==> config.mk <==
export PLATFORM = asap7
export DESIGN_NAME = spi_master_engine
export DESIGN_NICKNAME = d
export VERILOG_FILES = /design/src/rtl/spi_master_engine.sv
export SDC_FILE = /design/constraint.sdc
export NUM_CORES = 1
export LEC_CHECK = 0
export BUFFER_PORTS_ARGS = -buffer_cell BUFx3_ASAP7_75t_R
export CAP_MARGIN = 10
export CORE_MARGIN = 1
export CORE_UTILIZATION = 40
export CORNER = BC
export DETAILED_ROUTE_END_ITERATION = 6
export PLACE_DENSITY = 0.69
export SKIP_LAST_GASP = 1
export SYNTH_ARGS = -nofsm -noshare
export SYNTH_HDL_FRONTEND = slang
export SYNTH_SLANG_ARGS = --single-unit
==> constraint.sdc <==
# times in ps, capacitances in fF
create_clock -name SBCLKi -period 160 [get_ports SBCLKi]
set_input_delay 16 -clock SBCLKi [delete_from_list [all_inputs] [get_ports SBCLKi]]
set_output_delay 16 -clock SBCLKi [all_outputs]
set_load 2 [all_outputs]
==> src/rtl/spi_master_engine.sv <==
// SPI mode-0 master byte engine: one byte per handshake, optional slave-select hold
// between bytes, and a programmable SS-high gap between frames.
module spi_master_engine #(
    parameter int CLK_DIV = 4,
    parameter int SS_GAP  = 4
) (
    input  logic       SBCLKi,
    input  logic       RST,
    input  logic [7:0] TX_DATA,
    input  logic       TX_VALID,
    output logic       TX_READY,
    input  logic       HOLD_SS,
    output logic [7:0] RX_DATA,
    output logic       RX_VALID,
    output logic       BUSY,
    output logic       SCK,
    output logic       SS,
    output logic       MOSI,
    input  logic       MISO
);

    typedef enum logic [1:0] {
        S_IDLE  = 2'd0,
        S_SHIFT = 2'd1,
        S_HOLD  = 2'd2,
        S_GAP   = 2'd3
    } state_t;

    localparam logic [7:0] LP_DIV_M1 = 8'(CLK_DIV - 1);
    localparam logic [7:0] LP_GAP_M1 = 8'(SS_GAP - 1);

    state_t      r_state;
    state_t      w_state_next;
    logic [6:0]  r_tx_shift;
    logic [7:0]  r_rx_shift;
    logic [7:0]  r_rx_data;
    logic        r_rx_valid;
    logic        r_sck;
    logic        r_ss;
    logic        r_mosi;
    logic [7:0]  r_phase;
    logic [3:0]  r_half_cnt;
    logic [7:0]  r_gap_cnt;

    logic        w_tx_ready;
    logic        w_busy;
    logic        w_accept;
    logic        w_toggle;
    logic        w_last;

    assign w_accept = TX_VALID && w_tx_ready;
    assign w_toggle = (r_state == S_SHIFT) && (r_phase == LP_DIV_M1);
    assign w_last   = w_toggle && (r_half_cnt == 4'd15);

    always_ff @(posedge SBCLKi or posedge RST) begin
        if (RST) begin
            r_state <= S_IDLE;
        end else begin
            r_state <= w_state_next;
        end
    end

    always_comb begin
        w_state_next = r_state;
        case (r_state)
            S_IDLE: begin
                if (w_accept) begin
                    w_state_next = S_SHIFT;
                end
            end
            S_SHIFT: begin
                if (w_last) begin
                    w_state_next = HOLD_SS ? S_HOLD : S_GAP;
                end
            end
            S_HOLD: begin
                // A pending byte wins over a released HOLD_SS so SS never blips high.
                if (TX_VALID) begin
                    w_state_next = S_SHIFT;
                end else if (!HOLD_SS) begin
                    w_state_next = S_GAP;
                end
            end
            S_GAP: begin
                if (r_gap_cnt == LP_GAP_M1) begin
                    w_state_next = S_IDLE;
                end
            end
            default: w_state_next = S_IDLE;
        endcase
    end

    always_comb begin
        w_tx_ready = 1'b0;
        w_busy     = 1'b1;
        case (r_state)
            S_IDLE: begin
                w_tx_ready = 1'b1;
                w_busy     = 1'b0;
            end
            S_HOLD:  w_tx_ready = 1'b1;
            default: w_tx_ready = 1'b0;
        endcase
    end

    always_ff @(posedge SBCLKi or posedge RST) begin
        if (RST) begin
            r_tx_shift <= 7'd0;
            r_rx_shift <= 8'd0;
            r_rx_data  <= 8'd0;
            r_rx_valid <= 1'b0;
            r_sck      <= 1'b0;
            r_mosi     <= 1'b0;
            r_phase    <= 8'd0;
            r_half_cnt <= 4'd0;
        end else begin
            r_rx_valid <= 1'b0;
            if (w_accept) begin
                r_tx_shift <= TX_DATA[6:0];
                r_mosi     <= TX_DATA[7];
                r_sck      <= 1'b0;
                r_phase    <= 8'd0;
                r_half_cnt <= 4'd0;
            end else if (r_state == S_SHIFT) begin
                if (w_toggle) begin
                    r_phase    <= 8'd0;
                    r_half_cnt <= r_half_cnt + 4'd1;
                    r_sck      <= ~r_sck;
                    if (!r_sck) begin
                        r_rx_shift <= {r_rx_shift[6:0], MISO};
                    end else if (!w_last) begin
                        r_mosi     <= r_tx_shift[6];
                        r_tx_shift <= {r_tx_shift[5:0], 1'b0};
                    end
                    if (w_last) begin
                        r_rx_data  <= r_rx_shift;
                        r_rx_valid <= 1'b1;
                    end
                end else begin
                    r_phase <= r_phase + 8'd1;
                end
            end
        end
    end

    // SS releases one cycle after the final SCK fall, giving the slave hold time on the last bit.
    always_ff @(posedge SBCLKi or posedge RST) begin
        if (RST) begin
            r_ss      <= 1'b1;
            r_gap_cnt <= 8'd0;
        end else begin
            r_ss      <= (r_state == S_GAP) || ((r_state == S_IDLE) && !w_accept);
            r_gap_cnt <= (r_state == S_GAP) ? r_gap_cnt + 8'd1 : 8'd0;
        end
    end

    assign TX_READY = w_tx_ready;
    assign BUSY     = w_busy;
    assign RX_DATA  = r_rx_data;
    assign RX_VALID = r_rx_valid;
    assign SCK      = r_sck;
    assign SS       = r_ss;
    assign MOSI     = r_mosi;

endmodule

; After elaboration in Yosys (flattened, before gate mapping)
; Index checks and enable logic that the tools add are counted.
; W data, S select, Z words.
[classes]
bitwise = 2
n_eq_ne = 11
muxes = 33
reduce_logical = 16
n_addsub = 3
[op_table]
columns = operator, count
row1 = $mux W7, 5
row2 = $mux W8, 4
row3 = $add A8 B1 Y8 const B, 2
row4 = $eq A8 B2 Y1 const B, 2
row5 = $reduce_and A4 Y1, 4
row6 = $mux W1, 15
row7 = $mux W4, 3
row8 = $mux W2, 5
row9 = $ne A2 B2 Y1 const B, 4
row10 = $pmux W2 S4, 1
row11 = $reduce_bool A2 Y1, 3
row12 = $add A4 B1 Y4 const B, 1
row13 = $eq A2 B2 Y1 const B, 2
row14 = $eq A4 B4 Y1 const B, 1
row15 = $logic_and A1 B1 Y1, 4
row16 = $ne A3 B3 Y1 const B, 1
row17 = $eq A2 B1 Y1 const B, 1
row18 = $logic_not A2 Y1, 1
row19 = $not A1 Y1, 2
row20 = $reduce_and A2 Y1, 1
row21 = $reduce_or A2 Y1, 1
row22 = $logic_not A1 Y1, 1
row23 = $logic_or A1 B1 Y1, 1
[word_totals]
ff_bits = 49
word_cells = 76

; Longest topological paths before layout
; Gate-level depths: netlist of run 1.
[depth]
depth_word = 8
depth_mapped = 6

; Worst setup path before layout of run 1
; No wires, ideal clock.
[synth_timing]
kind = flip-flop to flip-flop
start = register r_state[0]
end = register r_tx_shift[1]
required_ps = 145.2
setup_slack_ps = -30.6
arrival_time_ps = 175.8
stages_incl_launch_ff = 7
n_path_buf = 2
cell_sequence = DFFASRHQNx1 BUFx3 INVx4 AND4x1 BUFx2 AO221x1 OA211x2
[synth_via]
elab_chain_len = 6
elab_cells_between_ends = 14
[synth_rtl]
columns = element, line
row1 = from (decl), 32  ; state_t r_state;
row2 = from (signal assigned), 59  ; r_state <= w_state_next;
row3 = $eq A2 B2 Y1 / $logic_not A2 Y1 (equally long branches), 96  ; case (r_state)
row4 = $reduce_or A2 Y1 (no line), n/a
row5 = $mux W1, 96
row6 = $logic_and A1 B1 Y1, 51  ; assign w_accept = TX_VALID && w_tx_ready;
row7 = $ne A2 B2 Y1 (no line) / $reduce_bool A2 Y1 (equally long branches), n/a
row8 = $reduce_and A4 Y1 (no line), n/a
row9 = to (signal assigned), 119  ; r_tx_shift <= TX_DATA[6:0];
row10 = to (signal assigned), 133  ; r_tx_shift <= {r_tx_shift[5:0], 1'b0};
row11 = to (decl), 34  ; logic [6:0] r_tx_shift;
; Several ways; a longest one is shown, not always the timed one.
; A chain may end at the register's enable or synchronous reset.

; Final worst setup path of run 1
[layout_timing]
start = register r_phase[1]
end = register r_tx_shift[2]
[layout_via]
elab_chain_len = 5
elab_cells_between_ends = 6
[layout_rtl]
columns = element, line
row1 = from (decl), 41  ; logic [7:0] r_phase;
row2 = from (signal assigned), 140  ; r_phase <= r_phase + 8'd1;
row3 = $eq A8 B2 Y1 *, 52  ; assign w_toggle = (r_state == S_SHIFT) && (r_phase == LP_DIV_M1);
row4 = $logic_and A1 B1 Y1 *, 52
row5 = $logic_and A1 B1 Y1, 53  ; assign w_last = w_toggle && (r_half_cnt == 4'd15);
row6 = $ne A2 B2 Y1 (no line), n/a
row7 = $reduce_and A4 Y1 (no line) *, n/a
; Every way passes the cells marked *; elsewhere a longest branch is shown, timed or not.

==> out/qor.yml, run 1 <==
run_status:
  status: "complete, but fails checks"
  violations: "setup timing"
setup_path:
  cp-start-kind: "flop"
  end_kind: "flop"
  critical_path.max_fanout: 8
  path_cells: "BUFx3, OR2x2, OR4x2, OR3x1, OA211x2"
  worstPathArrival_ps: 217
  cp.required_ps: 200
  criticalPathCategory: "flop to flop"
  slowest_delay_ps: 50
  critPathSlowestCell: "DFFASRHQNx1"
synth:
  yosys.area.top_type: "DFFASRHQNx1"
  postSynthAreaPerCell_um2: 0.151
  yosys-top-cells-area: "DFFASRHQNx1 48%, AOI21x1 5.5%, AO221x1 5.3%"
  yosys_register_bits: 49
  netlist_area_um2: 38.4
  synth_warnings: 1
  synth_cells: 255
  seq_area_frac_synth_pct: 48.3
  synth_commonest_cells: "49 x DFFASRHQNx1, 30 x INVx1, 23 x AND3x1, 18 x AOI21x1, 17 x AND2x2"
  yosys.cell_types.count: 35
  synthArstFlopShare_pct: 100
  yosysMostFrequentCell: "DFFASRHQNx1"
  yosysTopAreaCellShare_pct: 48.3
  synth_ff_type: "DFFASRHQNx1"
route:
  first_pass_iters: 4
  dr_total_vias: 3003
  remaining_drc_errors: 0
  first_iter_violations: 124
  wl_per_cell_um: 1.67
  wirelength_um: 782
  ant_nets: 0
  viasPerCell: 6.42
sta:
  finalSetupViolations: 34
  fmax_mhz: 5640
  clock_skew_ps: 3.72
  tns_ps: -385
  relSlewSlack_pct: 78.8
  hold_viol_final: 0
  rsz0062_at_grt: "true"
  post-route-min-period_ps: 177
  setup_slack_ps: -17.2
  slew_violations: 0
  fin_hold_ws_ps: 2.44
  fin_crit_sh_pct: 111
  worstMarginPinSlew_ps: 67.8
power:
  p_leak_nw: 29.0
  irDropWorstVdd_uv: 8630
  p_per_area_nw_per_um2: 30200
final_layout:
  diodes: 0
  nets: 408
  nFillCells: 480
  drive_above_1_share_pct: 39.6
  area_growth_syn_to_layout_pct: 35.4
  final_cell_area_um2: 52.0
run:
  maxCapViolCount: 0
clock_tree:
  root_buffer: "BUFx2"
  cts_made_buffers: 5
  clkSlewWorstSetupHoldPaths_ps: 30
  clock_latency_ps: 41
  cts_tree: "done"
  cts_sinks: 49
  clk_path_buf_depth: 2
  h-tree-depth: 2
global_routing:
  first_global_vias: 2788
  gr-total-overflow: 0
  grtUsageTotal_pct: 7.05
  grt_max_degree: 41
  grt_pass1_wl_um: 1290
floorplanning:
  core_um2: 95.0
  die-area_um2: 139
  ios: 27
  initial_core_util_pct: 40.4
  die_w_um: 11.8
  num_rows: 36
  dieHeight_um: 11.8
hold_path:
  hold_class: "input port to flop"
place:
  gp_congestion: 0.551
  io_buffers: 26
  place_area_um2: 48.0
  pre_cts_slack_ps: -21.8
  place_hpwl_um: 540
==> power by group <==
| group | total [mW] | internal, mW | leakage, nW | switching [mW] |
|---|---|---|---|---|
| sequential | 0.619 | 0.540 | 5.33 | 0.0788 |
| clock | 0.228 | 0.0824 | 0.462 | 0.145 |
| combinational | 0.725 | 0.400 | 23.2 | 0.324 |
==> through the flow <==
step / total power [mW] / utilization (%) / cells
after global routing: 1.63 / 54.8 / 468
after detailed placement: 1.30 / 50.5 / 432
after global placement: 1.29 / 50.5 / 432
after CTS: 1.57 / 54.2 / 464
after floorplan: 1.13 / - / 303
final: 1.57 / 54.8 / 468
==> placed cells by master (no fill, tap or decap), drive strengths merged, types with 12 or more instances in the layout <==
cell	netlist	layout
AND2	17	17
AND3	25	26
AO21	14	14
AO221	14	14
AOI21	18	18
BUF	12	102
DFFASRHQN	49	49
INV	33	34
OR3	12	12
TIEHI	1	49
==> metal layers <==
metal	vias to the layer above	track usage (%)	routed length [um]
M4	22	1.63	71
M7	-	0	0
M6	0	0	0
M5	0	1.39	16
M3	166	14.1	384
M1	1138	-	-
M2	1677	17.4	309
==> kinds of logic (layout without fill, tap and decap cells) <==
logic type / after synthesis / count (layout) / synth area share (%)
AOI/OAI and AO/OA: 71 / 71 / 21.3
and+or+nand+nor: 83 / 85 / 21.1
other: 1 / 49 / 0.114
DFF: 49 / 49 / 48.3
xor gates and xnor gates: 6 / 6 / 2.50
buffers and inverters: 45 / 136 / 6.57
==> worst paths after layout <==
kind | startpoint | endpoint | slack, ps | cells after the start
setup / recovery | r_phase[1]$_DFFE_PP0P_ | r_tx_shift[2]$_DFFE_PP0P_ | -17 | 5
max in group asynchronous | RST | RX_DATA[3]$_DFFE_PP0P_ | 94 | 5
hold reg to reg | RX_DATA[2]$_DFFE_PP0P_ | RX_DATA[2]$_DFFE_PP0P_ | 39 | 1
min in group asynchronous | RST | r_gap_cnt[4]$_DFF_PP0_ | 6 | 4
hold / removal | HOLD_SS | r_state[0]$_DFFE_PP0P_ | 2 | 4
setup reg to reg | r_phase[1]$_DFFE_PP0P_ | r_tx_shift[2]$_DFFE_PP0P_ | -17 | 5
==> area by class of cell <==
| class | instances | area [um2] | area share [%] |
|---|---|---|---|
| clock buffer | 7 | 0.612 | 1.18 |
| multi-input combinational | 162 | 18.0 | 34.6 |
| timing repair buffer | 95 | 8.97 | 17.2 |
| inverter | 33 | 1.53 | 2.94 |
| clock inverter | 1 | 0.0729 | 0.140 |
| tap | 72 | 2.10 | 4.04 |
| tie | 49 | 2.14 | 4.12 |
| sequential | 49 | 18.6 | 35.7 |
==> registers in the layout, indices dropped and copies added (netlist names) <==
| register | count |
|---|---|
| MOSI | 1 |
| SCK | 1 |
| RX_DATA | 8 |
| r_state | 2 |
| RX_VALID | 1 |
| r_half_cnt | 4 |
| r_gap_cnt | 8 |
| SS | 1 |
| r_rx_shift | 8 |
| r_tx_shift | 7 |
| r_phase | 8 |
==> what timing repair did <==
item,CTS,global route
hold endpoints to repair,15,0
setup endpoints to repair,48,49
hold buffers,7,0
pin swaps,12,15
setup buffers,13,5
gates cloned,4,0
resized for setup,18,5
==> worst max-delay path: cells and delay by family, from the launching register on <==
kind	cells	cell delay [ps]
and+or+nand+nor	3	81
DFF	1	50
AOI/OAI and AO/OA	1	25
buffers and inverters	1	18
Note: power is estimated with default switching activity, not from simulation.
==> run 2, diff against run 1 <==
- SETUP_SLACK_MARGIN: not set -> 5.0
- TNS_END_PERCENT: not set -> 50
==> out/qor.yml, run 2 (same netlist as run 1, synthesis figures left out) <==
sta:
  fmax_mhz: 5610  # -0.56%
  fin_crit_sh_pct: 111  # +0.62 points
  hold_viol_final: 0  # unchanged
  relSlewSlack_pct: 80.7  # +1.9 points
  worstMarginPinSlew_ps: 61.8  # -5.96 ps
  rsz0062_at_grt: "true"
  tns_ps: -446  # -61.2 ps
  slew_violations: 0  # unchanged
  clock_skew_ps: 4.72  # +0.996 ps
  post-route-min-period_ps: 178  # +0.995 ps
  setup_slack_ps: -18.2  # -0.995 ps
  finalSetupViolations: 40  # +18%
route:
  wl_per_cell_um: 1.75  # +4.6%
  remaining_drc_errors: 0  # unchanged
  first_pass_iters: 4  # unchanged
  dr_total_vias: 3007  # +0.13%
  wirelength_um: 804  # +2.8%
  viasPerCell: 6.54  # +1.9%
  ant_nets: 0  # unchanged
  first_iter_violations: 84  # -32%
clock_tree:
  cts_tree: "done"
  cts_sinks: 49  # unchanged
  root_buffer: "BUFx2"
  clk_path_buf_depth: 2  # unchanged
  cts_made_buffers: 5  # unchanged
  clock_latency_ps: 43  # +2 ps
  clkSlewWorstSetupHoldPaths_ps: 34  # +4 ps
  h-tree-depth: 2  # unchanged
setup_path:
  worstPathArrival_ps: 208  # -9 ps
  critPathTopFamily: "simple AND/OR/NAND/NOR gates"
  criticalPathCategory: "flop to flop"
  critPathSlowestCell: "DFFASRHQNx1"
  cp-start-kind: "flop"
  cp.required_ps: 190  # -10 ps
  path_depth: 5  # unchanged
  slowest_delay_ps: 49  # about the same
  critical_path.max_fanout: 6  # -2
  end_kind: "flop"
  rr_worst_depth: 5  # unchanged
  worst-path-buf-inv: 1  # unchanged
  path_cells: "AND4x2, BUFx6f, AND3x4, AO221x1, OA211x2"
floorplanning:
  die_w_um: 11.8  # unchanged
  core_um2: 95.0  # unchanged
  initial_core_util_pct: 40.4  # unchanged
  dieHeight_um: 11.8  # unchanged
  num_rows: 36  # unchanged
  ios: 27  # unchanged
  die-area_um2: 139  # unchanged
final_layout:
  nFillCells: 480  # unchanged
  final_cells: 460  # -1.7%
  final_cell_area_um2: 51.3  # -1.4%
  multi_input_area_um2: 18.2  # +0.81%
  drive_above_1_share_pct: 37.9  # -1.8 points
  layout_common_cells: "65 x BUFx3, 49 x DFFASRHQNx1, 49 x TIEHIx1"
  diodes: 0  # unchanged
  nets: 400  # -2.0%
  area_growth_syn_to_layout_pct: 33.5
  layout_commonest_cell: "BUFx3"
  regArea_um2: 18.6  # unchanged
global_routing:
  grt_max_degree: 50  # +22%
  grtUsageTotal_pct: 7.23  # +0.18 points
  grt_pass1_wl_um: 1300  # +0.85%
  first_global_vias: 2772  # -0.57%
  gr-total-overflow: 0  # unchanged
power:
  irDropWorstVdd_uv: 11300  # +30%
  p_leak_nw: 27.9  # -4.0%
  p_per_area_nw_per_um2: 30900  # +2.5%
run_status:
  status: "complete, but fails checks"
  violations: "setup timing"
place:
  dp_cells: 432  # unchanged
  io_buffers: 26  # unchanged
  place_area_um2: 48.0  # unchanged
  gp_congestion: 0.534  # -3.1%
  place_hpwl_um: 533  # -1.4%
hold_path:
  hold_class: "input port to flop"
  hold_depth: 3  # -1
run:
  maxCapViolCount: 0  # unchanged
[run 2: layer usage]
metal  share of wire (%)  global-route usage (%)  wire length [um]  up-vias
M1                     -                       -                 -     1125
M2                    37                    17.1               301     1663
M3                    51                    15.0               407      196
M4                   9.6                    1.66                77       23
M5                   2.1                    1.42                17        0
M6                     0                       0                 0        0
M7                     0                       0                 0        -
[run 2: power by group]
group	internal (mW)	switching [mW]
Combinational	0.390	0.326
Sequential	0.540	0.0834
Clock	0.0930	0.155
Total	1.02	0.564
[run 2: per-stage QoR]
stage	power (mW)	hold slack (ps)	utilization, %	worst slack [ps]
2_1_floorplan	1.13	20.9	-	-24.2
3_3_place_gp	1.29	31.6	50.5	-20.3
3_5_place_dp	1.30	31.6	50.5	-21.2
4_1_cts	1.58	0.0506	53.6	-16.7
5_1_grt	1.64	2.10	54.0	-21.7
6_report	1.59	3.15	54.0	-18.2
[run 2: repair_timing]
item	in CTS	in global routing
endpoints found under the setup margin	51	46
gates resized for setup	16	2
gates cloned	5	0
setup buffers	7	0
hold buffers	6	2
endpoints found under the hold margin	55	8
pin swaps	9	9
[run 2: final timing paths]
path / end / from / slack (ps)
setup / recovery: r_tx_shift[6]$_DFFE_PP0P_ / r_phase[3]$_DFFE_PP0P_ / -18
hold / removal: r_tx_shift[2]$_DFFE_PP0P_ / TX_DATA[2] / 3
setup reg to reg: r_tx_shift[6]$_DFFE_PP0P_ / r_phase[3]$_DFFE_PP0P_ / -18
hold reg to reg: RX_DATA[3]$_DFFE_PP0P_ / RX_DATA[3]$_DFFE_PP0P_ / 39
max in group asynchronous: SS$_DFF_PP1_ / RST / 112
min in group asynchronous: r_gap_cnt[2]$_DFF_PP0_ / RST / 14
[run 2: tightest hold or removal path, cell delays in order]
cell     delay [ps]
BUFx3            10
AO221x1          15
OA211x2          21
[run 2: area by class of cell]
| class | count | share of cell area [%] |
|---|---|---|
| clock inverters | 2 | 0.284 |
| repair buffers | 85 | 15.6 |
| well taps | 72 | 4.09 |
| multi-input cells | 164 | 35.4 |
| tie cells | 49 | 4.18 |
| inverters | 33 | 2.99 |
| clock buffers | 6 | 1.17 |
| flip-flops and latches | 49 | 36.2 |
==> run 3, diff against run 2 <==
- CORE_MARGIN: 1 -> 0.75
==> out/qor.yml, run 3 (same netlist as run 1, synthesis figures left out) <==
sta:
  rsz0062_at_grt: "true"
  hold_viol_final: 0  # unchanged
  finalSetupViolations: 40  # unchanged
  relSlewSlack_pct: 76.5  # -4.2 points
  worstMarginPinSlew_ps: 75.2  # +13.4 ps
  clock_skew_ps: 4.60  # -0.119 ps
  slew_violations: 0  # unchanged
  fin_crit_sh_pct: 110  # -1.2 points
  post-route-min-period_ps: 176  # -1.86 ps
  setup_slack_ps: -16.3  # +1.86 ps
  fmax_mhz: 5670  # +1.1%
final_layout:
  final_cell_area_um2: 51.2  # -0.20%
  fin_util_pct: 53.9  # -0.11 points
  nets: 402  # +0.50%
  final_cells: 462  # +0.43%
  drive_above_1_share_pct: 37.9  # +0.062 points
  diodes: 0  # unchanged
  area_growth_syn_to_layout_pct: 33.2
  layout_common_cells: "67 x BUFx3, 49 x DFFASRHQNx1, 49 x TIEHIx1"
  layout_commonest_cell: "BUFx3"
run:
  maxCapViolCount: 0  # unchanged
global_routing:
  grt_pass1_wl_um: 1290  # -1.1%
  grtUsagem4_pct: 1.45  # -0.20 points
  m2_usage_pct: 18.9  # +1.8 points
  grt_max_degree: 33  # -34%
  m3_usage_pct: 15.8  # +0.78 points
  grtUsageTotal_pct: 7.81  # +0.58 points
  first_global_vias: 2795  # +0.83%
  busiest_layer: "M2"
  gr-total-overflow: 0  # unchanged
power:
  p_clk_share_pct: 14.7  # -0.9 points
  swShare_pct: 36.9  # +1.3 points
  irDropWorstVdd_uv: 8410  # -25%
  p_per_area_nw_per_um2: 30300  # -2.2%
  p_comb_share_pct: 45.0  # about the same
  seqPwrFrac_pct: 40.3  # +1.0 points
  p_sw_mw: 0.571  # +1.2%
  p_int_mw: 0.978  # -4.4%
  p_leak_nw: 28.3  # +1.5%
floorplanning:
  num_rows: 36  # unchanged
  ios: 27  # unchanged
  core_um2: 95.0  # unchanged
  initial_core_util_pct: 40.4  # unchanged
  die_w_um: 11.3  # -4.2%
  dieHeight_um: 11.3  # -4.2%
  die-area_um2: 128  # -8.3%
place:
  gp_congestion: 0.556  # +4.1%
  place_area_um2: 47.9  # -0.12%
  place_hpwl_um: 532  # -0.13%
  dp_cells: 432  # unchanged
  pre_cts_slack_ps: -22.4  # -1.17 ps
  io_buffers: 26  # unchanged
setup_path:
  cp-start-kind: "flop"
  worst-path-buf-inv: 1  # unchanged
  slowest_delay_ps: 51  # +2 ps
  path_cells: "BUFx3, OR2x2, OR4x2, OR3x1, OA211x2"
  reg2reg_to: "r_tx_shift[2]$_DFFE_PP0P_"
  criticalPathCategory: "flop to flop"
  r2r_start: "r_phase[1]$_DFFE_PP0P_"
  critPathTopFamily: "simple AND/OR/NAND/NOR gates"
  cp.required_ps: 202  # +12 ps
  rr_worst_depth: 5  # unchanged
  critPathSlowestCell: "DFFASRHQNx1"
  path_depth: 5  # unchanged
  critical_path.max_fanout: 8  # +2
  startpoint: "r_phase[1]$_DFFE_PP0P_"
  crit_path_end: "r_tx_shift[2]$_DFFE_PP0P_"
  rrSetupSlack_ps: -16  # +2 ps
  worstPathArrival_ps: 218  # +10 ps
  end_kind: "flop"
route:
  viasPerCell: 6.65  # +1.8%
  wl_per_cell_um: 1.68  # -3.8%
  remaining_drc_errors: 0  # unchanged
  ant_nets: 0  # unchanged
  first_pass_iters: 4  # unchanged
  wirelength_um: 777  # -3.4%
  first_iter_violations: 73  # -13%
  dr_total_vias: 3074  # +2.2%
clock_tree:
  clkSlewWorstSetupHoldPaths_ps: 37  # +3 ps
  clk_path_buf_depth: 2  # unchanged
  root_buffer: "BUFx2"
  cts_sinks: 49  # unchanged
  clock_latency_ps: 44  # about the same
  h-tree-depth: 2  # unchanged
  cts_made_buffers: 5  # unchanged
  cts_tree: "done"
hold_path:
  hold_depth: 3  # unchanged
  hold_class: "input port to flop"
  hp-start: "TX_DATA[5]"
run_status:
  status: "complete, but fails checks"
  violations: "setup timing"
-- run 3: what timing repair did --
action                                 in CTS  in global routing
endpoints found under the hold margin      55                  0
resized for setup                          16                  3
hold buffers                                8                  0
pin swaps                                   5                  5
setup endpoints to repair                  51                 46
setup buffers                               6                  4
cloned                                      3                  1
-- run 3: power by group through the flow --
stage	registers, mW	clock network [mW]	logic, mW
2_1_floorplan	0.652	0	0.473
3_3_place_gp	0.633	0	0.655
3_5_place_dp	0.636	0	0.659
4_1_cts	0.624	0.227	0.684
5_1_grt	0.632	0.241	0.728
6_report	0.624	0.227	0.698
-- run 3: how the worst min path moves through the flow --
stage                     slack (ps)                   endpoint
after global placement            32  r_rx_shift[0]$_DFFE_PP0P_
after floorplan                   21  r_rx_shift[0]$_DFFE_PP0P_
final                              2  r_tx_shift[5]$_DFFE_PP0P_
after global routing             0.2           MOSI$_DFFE_PP0P_
after CTS                          2           MOSI$_DFFE_PP0P_
after detailed placement          32  r_rx_shift[0]$_DFFE_PP0P_
-- run 3: layer usage --
| layer | vias up | wire length (um) |
|---|---|---|
| M7 | - | 0 |
| M6 | 0 | 0 |
| M5 | 0 | 16 |
| M4 | 25 | 66 |
| M3 | 189 | 390 |
| M2 | 1732 | 305 |
| M1 | 1128 | - |
-- run 3: per-stage QoR --
stage	hold slack, ps	TNS (ps)	power (mW)
finish	2.08	-471	1.55
global placement	31.5	-553	1.29
global route	0.185	-641	1.60
CTS	2.40	-452	1.53
detailed placement	31.7	-605	1.30
floorplan	20.9	-508	1.13
-- run 3: worst register-to-register path, stage delays in order (launching register included) --
cell	delay (ps)
DFFASRHQNx1	51
BUFx3	19
OR2x2	18
OR4x2	38
OR3x1	24
OA211x2	25
-- run 3: layout make-up --
| type | count | area (um2) |
|---|---|---|
| clock buffers | 5 | 0.365 |
| clock inverters | 3 | 0.262 |
| fillers | 493 | 43.8 |
| inverters | 33 | 1.53 |
| multi-input cells | 163 | 17.9 |
| flip-flops and latches | 49 | 18.6 |
| well taps | 72 | 2.10 |
| tie cells | 49 | 2.14 |
| repair buffers | 88 | 8.31 |
